## src/rtl/hs_req_tx.sv

```systemverilog
// Four-phase req/ack handshake transmitter with an internal ack synchronizer.
// Optional per-phase timeout with ABORT recovery when HS_TX_TIMEOUT_EN is defined.
module hs_req_tx #(
  parameter int WIDTH          = 8,
  parameter int SYNC_STAGES    = 2,
  parameter int TIMEOUT_CYCLES = 16
) (
  input  logic             clk,
  input  logic             rst,
  input  logic             send,
  input  logic [WIDTH-1:0] data_in,
  input  logic             ack_async,
  output logic             req,
  output logic [WIDTH-1:0] data_out,
  output logic             busy,
  output logic             done,
  output logic             err
);

`ifdef HS_TX_TIMEOUT_EN
  typedef enum logic [1:0] {
    IDLE   = 2'd0,
    REQ_HI = 2'd1,
    ACK_LO = 2'd2,
    ABORT  = 2'd3
  } state_t;
`else
  typedef enum logic [1:0] {
    IDLE   = 2'd0,
    REQ_HI = 2'd1,
    ACK_LO = 2'd2
  } state_t;
`endif

  state_t               state_reg, state_next;
  logic [SYNC_STAGES-1:0] ack_sync_reg;
  logic                 ack_s;
  logic                 req_reg;
  logic                 done_reg, done_next;
  logic [WIDTH-1:0]     data_out_reg;
  logic                 load;

  // Flop chain for the asynchronous acknowledge; only the last stage is used.
  genvar gi;
  generate
    for (gi = 0; gi < SYNC_STAGES; gi++) begin : g_sync
      if (gi == 0) begin : g_first
        always_ff @(posedge clk) begin
          if (rst) ack_sync_reg[gi] <= 1'b0;
          else     ack_sync_reg[gi] <= ack_async;
        end
      end else begin : g_next
        always_ff @(posedge clk) begin
          if (rst) ack_sync_reg[gi] <= 1'b0;
          else     ack_sync_reg[gi] <= ack_sync_reg[gi-1];
        end
      end
    end
  endgenerate

  assign ack_s = ack_sync_reg[SYNC_STAGES-1];

`ifdef HS_TX_TIMEOUT_EN
  localparam int CW = $clog2(TIMEOUT_CYCLES) + 1;
  logic [CW-1:0] tmo_cnt_reg;
  logic          timeout_hit;
  logic          err_reg, err_next;

  assign timeout_hit = (tmo_cnt_reg == CW'(TIMEOUT_CYCLES - 1));

  // Restarts on every state change, so each wait phase gets a fresh budget.
  always_ff @(posedge clk) begin
    if (rst)
      tmo_cnt_reg <= '0;
    else if (state_next != state_reg)
      tmo_cnt_reg <= '0;
    else if (state_reg == REQ_HI || state_reg == ACK_LO)
      tmo_cnt_reg <= tmo_cnt_reg + 1'b1;
  end
`endif

  always_comb begin
    state_next = state_reg;
    done_next  = 1'b0;
    load       = 1'b0;
`ifdef HS_TX_TIMEOUT_EN
    err_next   = 1'b0;
`endif
    case (state_reg)
      IDLE: begin
        if (send) begin
          state_next = REQ_HI;
          load       = 1'b1;
        end
      end
      REQ_HI: begin
        if (ack_s)
          state_next = ACK_LO;
`ifdef HS_TX_TIMEOUT_EN
        else if (timeout_hit) begin
          state_next = ABORT;
          err_next   = 1'b1;
        end
`endif
      end
      ACK_LO: begin
        if (!ack_s) begin
          state_next = IDLE;
          done_next  = 1'b1;
        end
`ifdef HS_TX_TIMEOUT_EN
        else if (timeout_hit) begin
          state_next = ABORT;
          err_next   = 1'b1;
        end
`endif
      end
`ifdef HS_TX_TIMEOUT_EN
      // A late acknowledge must drain before the next transfer may start.
      ABORT: begin
        if (!ack_s)
          state_next = IDLE;
      end
`endif
      default: state_next = IDLE;
    endcase
  end

  always_ff @(posedge clk) begin
    if (rst) begin
      state_reg    <= IDLE;
      req_reg      <= 1'b0;
      done_reg     <= 1'b0;
      data_out_reg <= '0;
    end else begin
      state_reg <= state_next;
      req_reg   <= (state_next == REQ_HI);
      done_reg  <= done_next;
      if (load)
        data_out_reg <= data_in;
    end
  end

`ifdef HS_TX_TIMEOUT_EN
  always_ff @(posedge clk) begin
    if (rst) err_reg <= 1'b0;
    else     err_reg <= err_next;
  end
  assign err = err_reg;
`else
  assign err = 1'b0;
`endif

  assign req      = req_reg;
  assign done     = done_reg;
  assign data_out = data_out_reg;
  assign busy     = (state_reg != IDLE);

endmodule

```

## config.mk

```make
export PLATFORM = asap7
export DESIGN_NAME = hs_req_tx
export DESIGN_NICKNAME = d
export VERILOG_FILES = /design/src/rtl/hs_req_tx.sv
export SDC_FILE = /design/constraint.sdc
export NUM_CORES = 1
export LEC_CHECK = 0
export ABC_CLOCK_PERIOD_IN_PS = 120
export BUFFER_PORTS_ARGS = -buffer_cell BUFx2_ASAP7_75t_R
export CORE_MARGIN = 2.5
export CORE_UTILIZATION = 42
export CORNER = BC
export CTS_CLUSTER_DIAMETER = 50
export CTS_CLUSTER_SIZE = 16
export DETAILED_ROUTE_END_ITERATION = 12
export PLACE_DENSITY_LB_ADDON = 0.12
export REMOVE_ABC_BUFFERS = 1
export SYNTH_ARGS = -nofsm -noshare
export SYNTH_HDL_FRONTEND = slang
export SYNTH_SLANG_ARGS = --single-unit
```

## constraint.sdc

```tcl
# times in ps, capacitances in fF
create_clock -name clk -period 120 [get_ports clk]
set_input_delay 0 -clock clk [delete_from_list [all_inputs] [get_ports clk]]
set_output_delay 0 -clock clk [all_outputs]
set_load 5 [all_outputs]
```

# Yosys cells after proc, flatten, opt, wreduce, memory -nomap -nowiden

Cells that the tools add are included.

Output and inout port bits: 12
Flip-flop bits (word level): 14
Input port bits: 12
Logic and storage cells: 20

Reductions and logical operators: 3
Bitwise operators: 1
Muxes and demuxes: 7
Equality and inequality tests: 3

Operator list:

| kind                                                            | number |
|---|---|
| 2-bit two-way mux                                               | 3 |
| 2-bit one-hot mux with 3 select lines                           | 1 |
| 2-bit by 1-bit == test with 1-bit output, second input constant | 2 |
| 1-bit two-way mux                                               | 3 |
| 2-bit == test, second input constant                            | 1 |
| 2-bit zero test                                                 | 1 |
| 2-bit nonzero test                                              | 1 |
| 2-bit OR reduction                                              | 1 |
| 1-bit inverter                                                  | 1 |

# Longest topological paths before layout

Gate-level depths: netlist of the first run.

Word-level depth: 3
Depth in mapped cells: 5
Gate-level depth less buffers: 3

# Least setup slack after synthesis of the first run

No wires, ideal clock.

Kind: reg2reg
Start: register state_reg[1]
End: register data_out_reg[6], in the netlist data_out[6]
Period minus slack after synthesis: 138.2 ps
Data required time: 109.9 ps
Slack: -18.2 ps
Buffers on the path: 1
Arrival: 128.1 ps
Cell stages (with the launch flop): 5
Setup time: 10.1 ps
Cells stage by stage: DFFHQNx1 -> NAND3x2 -> BUFx6f -> NAND2x1 -> OA211x2

Word-level cells in the longest chain between the ends: 2

Ends and longest elaborated chain:

| what                   | RTL line | source |
|---|---|---|
| start, declared        | 35       | `state_t state_reg, state_next;` |
| start signal, assigned | 136      | `state_reg <= state_next;` |
| 2-bit zero test        | 89       | `case (state_reg)` |
| 1-bit two-way mux      | 89       |  |
| end signal, assigned   | 140      | `data_out_reg <= data_in;` |
| end, declared          | 40       | `logic [WIDTH-1:0] data_out_reg;` |

Every way passes these cells.
A chain may end at the register's enable or synchronous reset.

# Final worst setup path of the first run

Start: register state_reg[1]
End: register data_out_reg[3], in the netlist data_out[3]

Same word-level chain as after synthesis.

==> impl_metrics.env, run 1 <==
export IMPL_h_tree_depth=1
export IMPL_postSynthAreaPerCell_um2=0.134
export IMPL_hold_worst_slack_ps=3.28
export IMPL_setup_repair_after_global_routing_missed_its_margin="yes"
export IMPL_cts_buffer_depth=2
export IMPL_gr_usage_all_layers_pct=2.64
export IMPL_fin_worst_setup_slack_ps=-5.68
export IMPL_fp_dieW_um=9.27
export IMPL_finalHoldViolations=0
export IMPL_die_footprint_um2=85.9
export IMPL_worst_setup_path_start_kind="register"
export IMPL_start_util_pct=44.9
export IMPL_grt_start_max_net_pins=12
export IMPL_count_of_maximum_capacitance_violations=0
export IMPL_detailed_place_hpwl_um=133
export IMPL_clkLatencyLatePin_ps=30
export IMPL_num_io_pins=24
export IMPL_dieHeight_um=9.27
export IMPL_yosysUniqueCellTypes=15
export IMPL_timing_final_setup_violations=10
export IMPL_post_route_cell_area_um2=12.5
export IMPL_grt_pass1_vias=596
export IMPL_numPortBuffers=22
export IMPL_clockRootBuffer="BUFx2_ASAP7_75t_R"
export IMPL_mappedNetlistArea_um2=7.65
export IMPL_slew_headroom_pct=85.7
export IMPL_largest_register_ffs=8
export IMPL_wl_m3_um=81
export IMPL_tightest_slew_ps=45.8
export IMPL_path_max_fanout=5
export IMPL_criticalPathCategory="register to register"
export IMPL_power_uw=395
export IMPL_postRouteWirelength_um=187
export IMPL_maximum_achievable_frequency_mhz=7960
export IMPL_power_density_cell_area_nw_per_um2=31700
export IMPL_m2Wirelength_um=67
export IMPL_drive_gt1_share_pct=64.5
export IMPL_outcome="finished, violations left"
export IMPL_post_place_cells=109
export IMPL_detail_route_drc_violations=0
export IMPL_postSynthCellCount=57
export IMPL_core_area_um2=17.1
export IMPL_antenna_fix_cells=0
export IMPL_timing_hold_worst_class="primary input to register"
export IMPL_worst_ir_drop_vdd_mv=7.67
export IMPL_fin_cells=137
export IMPL_drtPass1Iterations=4
export IMPL_viasPerCell=4.66
export IMPL_report_final_slew_viol_count=0
export IMPL_syn2layout_area_growth_pct=63.1
export IMPL_drtAntennaViolNets=0
export IMPL_layout_cells_most_common_list="BUFx2_ASAP7_75t_R, INVx1_ASAP7_75t_R, DFFHQNx1_ASAP7_75t_R, NAND2x1_ASAP7_75t_R, OA211x2_ASAP7_75t_R"
export IMPL_grt_first_pass_wirelength_um=284
export IMPL_layout_min_cycle_time_ps=126
export IMPL_total_of_flip_flops_plus_latches_after_synthesis=13
export IMPL_post_dp_cell_area_um2=10.2
export IMPL_fin_crit_sh_pct=105
export IMPL_layout_nets=120
export IMPL_globalRouteOverflowTotal=0
export IMPL_crit_arrival_ps=156
export IMPL_cp_end_kind="register"
export IMPL_m4WireLength_um=26
export IMPL_power_leakage_uw=0.00776
export IMPL_seq_area_frac_synth_pct=49.5
export IMPL_cts_tree="done"
export IMPL_layout_commonest_cell="BUFx2_ASAP7_75t_R"
export IMPL_drt_first_iter_violations=10
export IMPL_finalSetupTns_ps=-49.9
export IMPL_gpl_final_weighted_congestion=0.470
export IMPL_timing_critical_path_required_ps=150
export IMPL_clkSinkCount=13
export IMPL_numCtsBuffers=3
export IMPL_route_detailed_wl_per_inst_um=1.36
export IMPL_ys_warn_count=1
export IMPL_setup_skew_after_layout_ps=1.25
export IMPL_routed_via_count=639
export IMPL_violations_in_the_final_reports="setup timing"
export IMPL_clk_pin_slew_worst_paths_ps=17
export IMPL_row_count=15
[per-stage QoR]
step | util, % | setup slack, ps
after CTS | 70.5 | -6.38
after floorplan | - | -13.6
after global placement | 59.6 | -8.93
after detailed placement | 59.6 | -9.94
after global routing | 73.2 | -8.36
final | 73.2 | -5.68
[layout make-up]
type | instances | area (um2)
inverter | 13 | 0.598
fill | 101 | 4.58
multi-input combinational | 26 | 2.81
tie | 1 | 0.0437
sequential | 13 | 3.81
timing repair buffer | 50 | 4.05
tap | 30 | 0.875
clock buffer | 4 | 0.292
[path summary, 6_finish.rpt]
kind                                   start              end  slack, ps  depth (start not counted)
worst max-delay path            state_reg[1]      data_out[3]         -6                          5
worst min-delay path               ack_async  ack_sync_reg[0]          3                          4
worst max register to register  state_reg[1]      data_out[3]         -6                          5
worst min register to register         ack_s             done         43                          1
[per-layer routing]
layer / up-vias / track usage, % / part of all wire, %
M1: 272 / - / -
M6: 0 / 0 / 0
M7: - / 0 / 0
M3: 30 / 4.15 / 43
M2: 323 / 5.12 / 36
M5: 0 / 1.37 / 5.9
M4: 14 / 2.56 / 14
[worst max-delay path: stages (launching register included)]
cell	delay (ps)
DFFHQNx2_ASAP7_75t_R	48
BUFx6f_ASAP7_75t_R	17
NAND3x2_ASAP7_75t_R	11
BUFx6f_ASAP7_75t_R	17
NAND2x1_ASAP7_75t_R	6
OA211x2_ASAP7_75t_R	25
[kinds of logic (layout without fill, tap and decap cells)]
| group | Yosys count | after routing | share of synthesized area [%] |
|---|---|---|---|
| xor gates and xnor gates | 1 | 1 | 2.10 |
| buffers and inverters | 17 | 67 | 13.1 |
| other | 1 | 1 | 0.571 |
| and+or+nand+nor | 16 | 16 | 21.3 |
| AOI/OAI and AO/OA | 9 | 9 | 13.3 |
| DFF | 13 | 13 | 49.5 |
[report_power, final]
group          internal (uW)  switching (uW)  total [uW]
clock network           44.3            53.6        98.0
logic                   59.1            52.2         111
registers                177            9.13         186
[cell usage after synthesis]
library cell,instances,share of area (%)
XNOR2x2_ASAP7_75t_R,1,2.1
TIELOx1_ASAP7_75t_R,1,0.57
AO21x1_ASAP7_75t_R,1,1.1
AND3x1_ASAP7_75t_R,1,1.1
NAND3x2_ASAP7_75t_R,1,3.8
BUFx6f_ASAP7_75t_R,2,3.8
NAND2x1_ASAP7_75t_R,9,10
AND4x2_ASAP7_75t_R,1,1.5
NOR2x1_ASAP7_75t_R,1,1.1
DFFHQNx1_ASAP7_75t_R,13,50
INVx1_ASAP7_75t_R,13,7.4
OA211x2_ASAP7_75t_R,8,12
BUFx2_ASAP7_75t_R,2,1.9
OR3x1_ASAP7_75t_R,1,1.1
AND2x2_ASAP7_75t_R,2,2.3
[repair_timing]
item	CTS	global route
resized for setup	9	0
setup endpoints to repair	5	12
endpoints found under the hold margin	11	5
setup buffers	1	1
gates cloned	1	0
hold buffers	16	5
pin swaps	2	1
Power figures use the tool's default switching activity.
==> inputs of run 2 (changes only) <==
==> constraint.sdc (replaced) <==
# times in ps, capacitances in fF
create_clock -name clk -period 120 [get_ports clk]
set_input_delay 12 -clock clk [delete_from_list [all_inputs] [get_ports clk]]
set_output_delay 12 -clock clk [all_outputs]
set_load 5 [all_outputs]
==> run 2 against run 1 <==
  * The run still ends with setup timing unresolved
  * Fmax shrank 1.6%
  * Non-clock buffer count down 9
  * Sequential cell count unchanged
  * Critical path depth fell by 2
  * Cell area fell by 4.0%
  * Hold slack improved by 0.32 ps
  * Via count shrank 5.9%
  * Clock skew increased by 0.12 ps
  * Combinational power about the same
  * Register-to-register slack worse by 2 ps
  * Sequential share of layout area grew 1.3 points
  * Largest cell class is now registers
==> impl_metrics.env, run 2 (synthesized netlist as in run 1, its figures left out) <==
export IMPL_fillCellCount=103
export IMPL_clk_pin_slew_worst_paths_ps=17
export IMPL_multi_input_area_um2=2.87
export IMPL_grt_start_max_net_pins=12
export IMPL_clkLatencyLatePin_ps=30
export IMPL_drtAntennaViolNets=0
export IMPL_worstSetupStartpoint="state_reg[1]"
export IMPL_worst_setup_path_start_kind="register"
export IMPL_post_place_cells=109
export IMPL_timing_critical_path_required_ps=108
export IMPL_minimum_setup_slack_after_placement_ps=-9.94
export IMPL_layout_min_cycle_time_ps=128
export IMPL_layout_nets=111
export IMPL_start_util_pct=44.9
export IMPL_m4WireLength_um=27
export IMPL_numCtsBuffers=3
export IMPL_seq_power_share_pct=47.1
export IMPL_report_final_slew_viol_count=0
export IMPL_timing_hold_worst_class="primary input to register"
export IMPL_worst_ir_drop_vdd_mv=7.93
export IMPL_largest_register_ffs=8
export IMPL_setup_worst_path_end="busy"
export IMPL_globalRouteOverflowTotal=0
export IMPL_m2Wirelength_um=66
export IMPL_cts_tree="done"
export IMPL_r2r_slack_ps=-8
export IMPL_drtPass1Iterations=4
export IMPL_layout_commonest_cell="BUFx2_ASAP7_75t_R"
export IMPL_maximum_achievable_frequency_mhz=7830
export IMPL_area_sequential_um2=3.81
export IMPL_dieHeight_um=9.27
export IMPL_reg_to_reg_critical_path_endpoint="data_out[3]"
export IMPL_finalHoldViolations=0
export IMPL_setup_skew_after_layout_ps=1.37
export IMPL_path_max_fanout=2
export IMPL_route_detailed_wl_per_inst_um=1.45
export IMPL_setup_repair_after_global_routing_missed_its_margin="yes"
export IMPL_power_share_combinational_pct=27.9
export IMPL_criticalPathCategory="register to output pin"
export IMPL_cell_depth_of_the_worst_flop_to_flop_path=5
export IMPL_cts_buffer_depth=2
export IMPL_layout_cells_most_common_list="BUFx2_ASAP7_75t_R, INVx1_ASAP7_75t_R, DFFHQNx1_ASAP7_75t_R, NAND2x1_ASAP7_75t_R, OA211x2_ASAP7_75t_R"
export IMPL_cp_end_kind="output pin"
export IMPL_postRouteWirelength_um=185
export IMPL_routed_via_count=601
export IMPL_grt_pass1_vias=561
export IMPL_crit_arrival_ps=116
export IMPL_die_footprint_um2=85.9
export IMPL_gr_usage_all_layers_pct=2.54
export IMPL_fin_crit_sh_pct=106
export IMPL_timing_final_setup_violations=11
export IMPL_syn2layout_area_growth_pct=56.6
export IMPL_drt_first_iter_violations=10
export IMPL_regToRegStartpoint="state_reg[1]"
export IMPL_h_tree_depth=1
export IMPL_power_internal_uw=278
export IMPL_row_count=15
export IMPL_clockRootBuffer="BUFx2_ASAP7_75t_R"
export IMPL_gpl_final_weighted_congestion=0.470
export IMPL_power_leakage_uw=0.00759
export IMPL_outcome="finished, violations left"
export IMPL_clock_power_share_pct=24.9
export IMPL_power_density_cell_area_nw_per_um2=32800
export IMPL_violations_in_the_final_reports="setup timing"
export IMPL_power_net_switching_uw=115
export IMPL_fin_worst_setup_slack_ps=-7.78
export IMPL_switching_share_of_total_power_pct=29.2
export IMPL_detail_route_drc_violations=0
export IMPL_num_io_pins=24
export IMPL_fp_dieW_um=9.27
export IMPL_core_area_um2=17.1
export IMPL_viasPerCell=4.70
export IMPL_slew_headroom_pct=85.0
export IMPL_wl_m3_um=79
export IMPL_tightest_slew_ps=47.9
export IMPL_detailed_place_hpwl_um=133
export IMPL_drive_gt1_share_pct=62.2
export IMPL_clkSinkCount=13
export IMPL_antenna_fix_cells=0
export IMPL_numPortBuffers=22
export IMPL_count_of_maximum_capacitance_violations=0
export IMPL_grt_first_pass_wirelength_um=270
export IMPL_fin_cells=128
[run 2: changes by cell type in the layout (fill, tap and decap cells not counted)]
cell                 change
BUFx6f_ASAP7_75t_R       +1
NAND2x1_ASAP7_75t_R      -1
NAND2x2_ASAP7_75t_R      +1
BUFx3_ASAP7_75t_R        -1
BUFx2_ASAP7_75t_R       -10
BUFx4f_ASAP7_75t_R       +1
[run 2: how the worst min path moves through the flow]
| stage | startpoint | to | cells past startpoint |
|---|---|---|---|
| final | ack_async | ack_sync_reg[0] | 3 |
| after detailed placement | rst | ack_s | 2 |
| after CTS | data_in[6] | data_out[6] | 2 |
| after global routing | ack_async | ack_sync_reg[0] | 3 |
| after global placement | rst | ack_s | 2 |
| after floorplan | rst | ack_s | 1 |
[run 2: stage by stage]
stage	cell area (um2)	util [%]	power (uW)	setup TNS (ps)	hold WS, ps
global route	12.0	70.3	403	-93.8	2.86
finish	12.0	70.3	393	-68.4	3.60
detailed placement	10.2	59.6	282	-44.4	21.9
floorplan	7.22	-	248	-125	7.21
CTS	11.3	66.5	386	-67.6	0.0404
global placement	10.2	59.6	282	-44.0	21.9
[run 2: critical path, cell delays in order (launching register included)]
cell and delay, ps:
DFFHQNx2_ASAP7_75t_R 47, BUFx6f_ASAP7_75t_R 17, NAND2x2_ASAP7_75t_R 7, BUFx6f_ASAP7_75t_R 14
[run 2: final cells by class]
class / count / area share [%]
Clock buffer: 4 / 2.43
Sequential cell: 13 / 31.8
Inverter: 13 / 4.99
Tie cell: 1 / 0.365
Timing Repair Buffer: 41 / 29.2
Multi-Input combinational cell: 26 / 24.0
Tap cell: 30 / 7.30
[run 2: power groups by stage]
stage                     registers (uW)  clock network, uW  logic (uW)
after floorplan                      192                  0        56.1
after global placement               192                  0        90.0
after detailed placement             192                  0        90.3
after CTS                            185               98.3         103
after global routing                 186                103         114
final                                185               98.0         110
[run 2: routing by layer]
layer	track usage (%)	share of wire (%)
M7	0	0
M2	4.76	36
M3	4.05	43
M5	1.60	6.5
M4	2.33	15
M6	0	0
[run 2: what timing repair did]
item,CTS,global route
gates resized for setup,12,2
setup buffers,3,0
pin swaps,0,1
gates cloned,0,1
endpoints found under the hold margin,4,7
endpoints found under the setup margin,5,11
hold buffers,4,7
==> inputs of run 3 (changes only) <==
--- a/config.mk
+++ b/config.mk
@@ -7,14 +7,18 @@
 export LEC_CHECK = 0
 export ABC_CLOCK_PERIOD_IN_PS = 120
 export BUFFER_PORTS_ARGS = -buffer_cell BUFx2_ASAP7_75t_R
+export CELL_PAD_IN_SITES_DETAIL_PLACEMENT = 2
+export CELL_PAD_IN_SITES_GLOBAL_PLACEMENT = 2
+export CORE_ASPECT_RATIO = 0.75
 export CORE_MARGIN = 2.5
-export CORE_UTILIZATION = 42
+export CORE_UTILIZATION = 25
 export CORNER = BC
 export CTS_CLUSTER_DIAMETER = 50
 export CTS_CLUSTER_SIZE = 16
 export DETAILED_ROUTE_END_ITERATION = 12
 export PLACE_DENSITY_LB_ADDON = 0.12
 export REMOVE_ABC_BUFFERS = 1
+export SKIP_LAST_GASP = 1
 export SYNTH_ARGS = -nofsm -noshare
 export SYNTH_HDL_FRONTEND = slang
 export SYNTH_SLANG_ARGS = --single-unit
==> run 3 against run 2 <==
  * The run still ends with setup timing unresolved
  * Setup slack gained 0.11 ps
  * Hold slack lost 2.3 ps
  * Wire length up 8.6%
  * Final cell count increased by 2.3%
  * Via count is 4.0% lower
  * Critical path type unchanged
  * Largest cell class unchanged
  * Highest routed layer unchanged
==> impl_metrics.env, run 3 (synthesized netlist as in run 1, its figures left out) <==
export IMPL_clkSinkCount=13
export IMPL_fin_crit_sh_pct=106
export IMPL_path_max_fanout=2
export IMPL_reg_to_reg_critical_path_endpoint="data_out[0]"
export IMPL_hold_path_endpoint="data_out[0]"
export IMPL_drt_first_iter_violations=7
export IMPL_clk_pin_slew_worst_paths_ps=17
export IMPL_post_route_cell_area_um2=12.1
export IMPL_timing_final_setup_violations=11
export IMPL_worst_setup_path_start_kind="register"
export IMPL_postRouteWirelength_um=201
export IMPL_die_footprint_um2=112
export IMPL_viasPerCell=4.40
export IMPL_numCtsBuffers=3
export IMPL_maximum_achievable_frequency_mhz=7830
export IMPL_dieHeight_um=9.79
export IMPL_gr_usage_all_layers_pct=2.39
export IMPL_finalHoldViolations=0
export IMPL_drtAntennaViolNets=0
export IMPL_count_of_maximum_capacitance_violations=0
export IMPL_criticalPathCategory="register to output pin"
export IMPL_slew_headroom_pct=84.4
export IMPL_layout_cells_most_common_list="BUFx2_ASAP7_75t_R, INVx1_ASAP7_75t_R, DFFHQNx1_ASAP7_75t_R, NAND2x1_ASAP7_75t_R, OA211x2_ASAP7_75t_R"
export IMPL_power_leakage_uw=0.00761
export IMPL_cts_tree="done"
export IMPL_layout_commonest_cell="BUFx2_ASAP7_75t_R"
export IMPL_route_detailed_wl_per_inst_um=1.53
export IMPL_regToRegStartpoint="state_reg[1]"
export IMPL_hold_path_depth=2
export IMPL_timing_hold_worst_class="primary input to register"
export IMPL_critical_path_max_stage_delay_ps=46
export IMPL_layout_nets=110
export IMPL_layout_min_cycle_time_ps=128
export IMPL_syn2layout_area_growth_pct=58.1
export IMPL_cell_depth_of_the_worst_flop_to_flop_path=5
export IMPL_path_common_cell="BUFx6f_ASAP7_75t_R"
export IMPL_outcome="finished, violations left"
export IMPL_cp_end_kind="output pin"
export IMPL_antenna_fix_cells=0
export IMPL_detailed_place_hpwl_um=149
export IMPL_power_density_cell_area_nw_per_um2=36200
export IMPL_finalSetupTns_ps=-64.7
export IMPL_grt_first_pass_wirelength_um=321
export IMPL_core_area_um2=29.0
export IMPL_setup_skew_after_layout_ps=3.01
export IMPL_gpl_final_weighted_congestion=0.467
export IMPL_grt_start_max_net_pins=12
export IMPL_timing_hold_worst_start="data_in[0]"
export IMPL_report_final_slew_viol_count=0
export IMPL_violations_in_the_final_reports="setup timing"
export IMPL_r2r_slack_ps=-7
export IMPL_cts_buffer_depth=2
export IMPL_num_io_pins=24
export IMPL_routed_via_count=577
export IMPL_clockRootBuffer="BUFx2_ASAP7_75t_R"
export IMPL_start_util_pct=26.4
export IMPL_crit_arrival_ps=116
export IMPL_timing_critical_path_required_ps=108
export IMPL_tightest_slew_ps=49.9
export IMPL_numPortBuffers=22
export IMPL_row_count=17
export IMPL_fin_worst_setup_slack_ps=-7.67
export IMPL_drtPass1Iterations=2
export IMPL_worst_ir_drop_vdd_mv=7.43
export IMPL_grt_pass1_vias=648
export IMPL_clkLatencyLatePin_ps=32
export IMPL_globalRouteOverflowTotal=0
export IMPL_setup_repair_after_global_routing_missed_its_margin="yes"
export IMPL_minimum_setup_slack_after_placement_ps=-10.7
export IMPL_h_tree_depth=1
export IMPL_worst_path_cell_with_the_longest_stage_delay="DFFHQNx2_ASAP7_75t_R"
export IMPL_cp_cell_sequence="BUFx6f, NAND2x2, BUFx6f"
export IMPL_detail_route_drc_violations=0
export IMPL_post_dp_cell_area_um2=10.3
export IMPL_fp_dieW_um=11.4
export IMPL_drive_gt1_share_pct=61.9
export IMPL_largest_register_ffs=8
==> run 3: final cells by class <==
type	count	area, um2
clock buffers	4	0.452
fillers	196	16.9
tie cells	1	0.0437
inverters	13	0.583
well taps	34	0.991
flip-flops and latches	13	3.81
repair buffers	40	3.35
multi-input cells	26	2.87
==> run 3: routing by layer <==
layer,up-vias,GRT usage (%),wire [um]
M7,-,0,0
M4,13,2.03,26
M2,283,4.25,68
M6,0,0,0
M3,29,4.03,88
M5,0,1.63,17
M1,252,-,-
==> run 3: worst max-delay path by stage <==
stage,startpoint,end,slack (ps),cells after the start
CTS,state_reg[0],busy,-10,3
global placement,state_reg[0],state_reg[1],-9,4
global route,state_reg[1],busy,-12,3
detailed placement,state_reg[0],state_reg[1],-11,4
floorplan,state_reg[0],data_out[0],-14,3
finish,state_reg[1],busy,-8,3
==> run 3: per-stage QoR <==
stage                     utilization (%)  hold WS [ps]  instances  total power [uW]
final                                41.7          1.29        131               439
after global placement               35.4          22.5        113               282
after global routing                 41.7        0.0550        131               452
after floorplan                         -          7.21         53               248
after CTS                            41.7         0.653        131               443
after detailed placement             35.4          22.7        113               283
==> run 3: critical path, delay by kind of cell (launching register included) <==
| kind | cells | cell delay [ps] |
|---|---|---|
| buf+inv | 2 | 30 |
| flops | 1 | 46 |
| simple gates | 1 | 8 |
==> run 3: report_power, final <==
part,switching [uW],internal (uW)
clock,56.5,89.6
sequential,8.10,177
combinational,52.3,55.4
total,117,322
==> run 3: what timing repair did <==
action                                 4_1_cts  5_1_grt
gates resized for setup                     10        1
endpoints found under the hold margin       10        0
setup endpoints to repair                    6       11
pin swaps                                    2        1
hold buffers                                10        0
setup buffers                                3        0
cloned                                       1        0
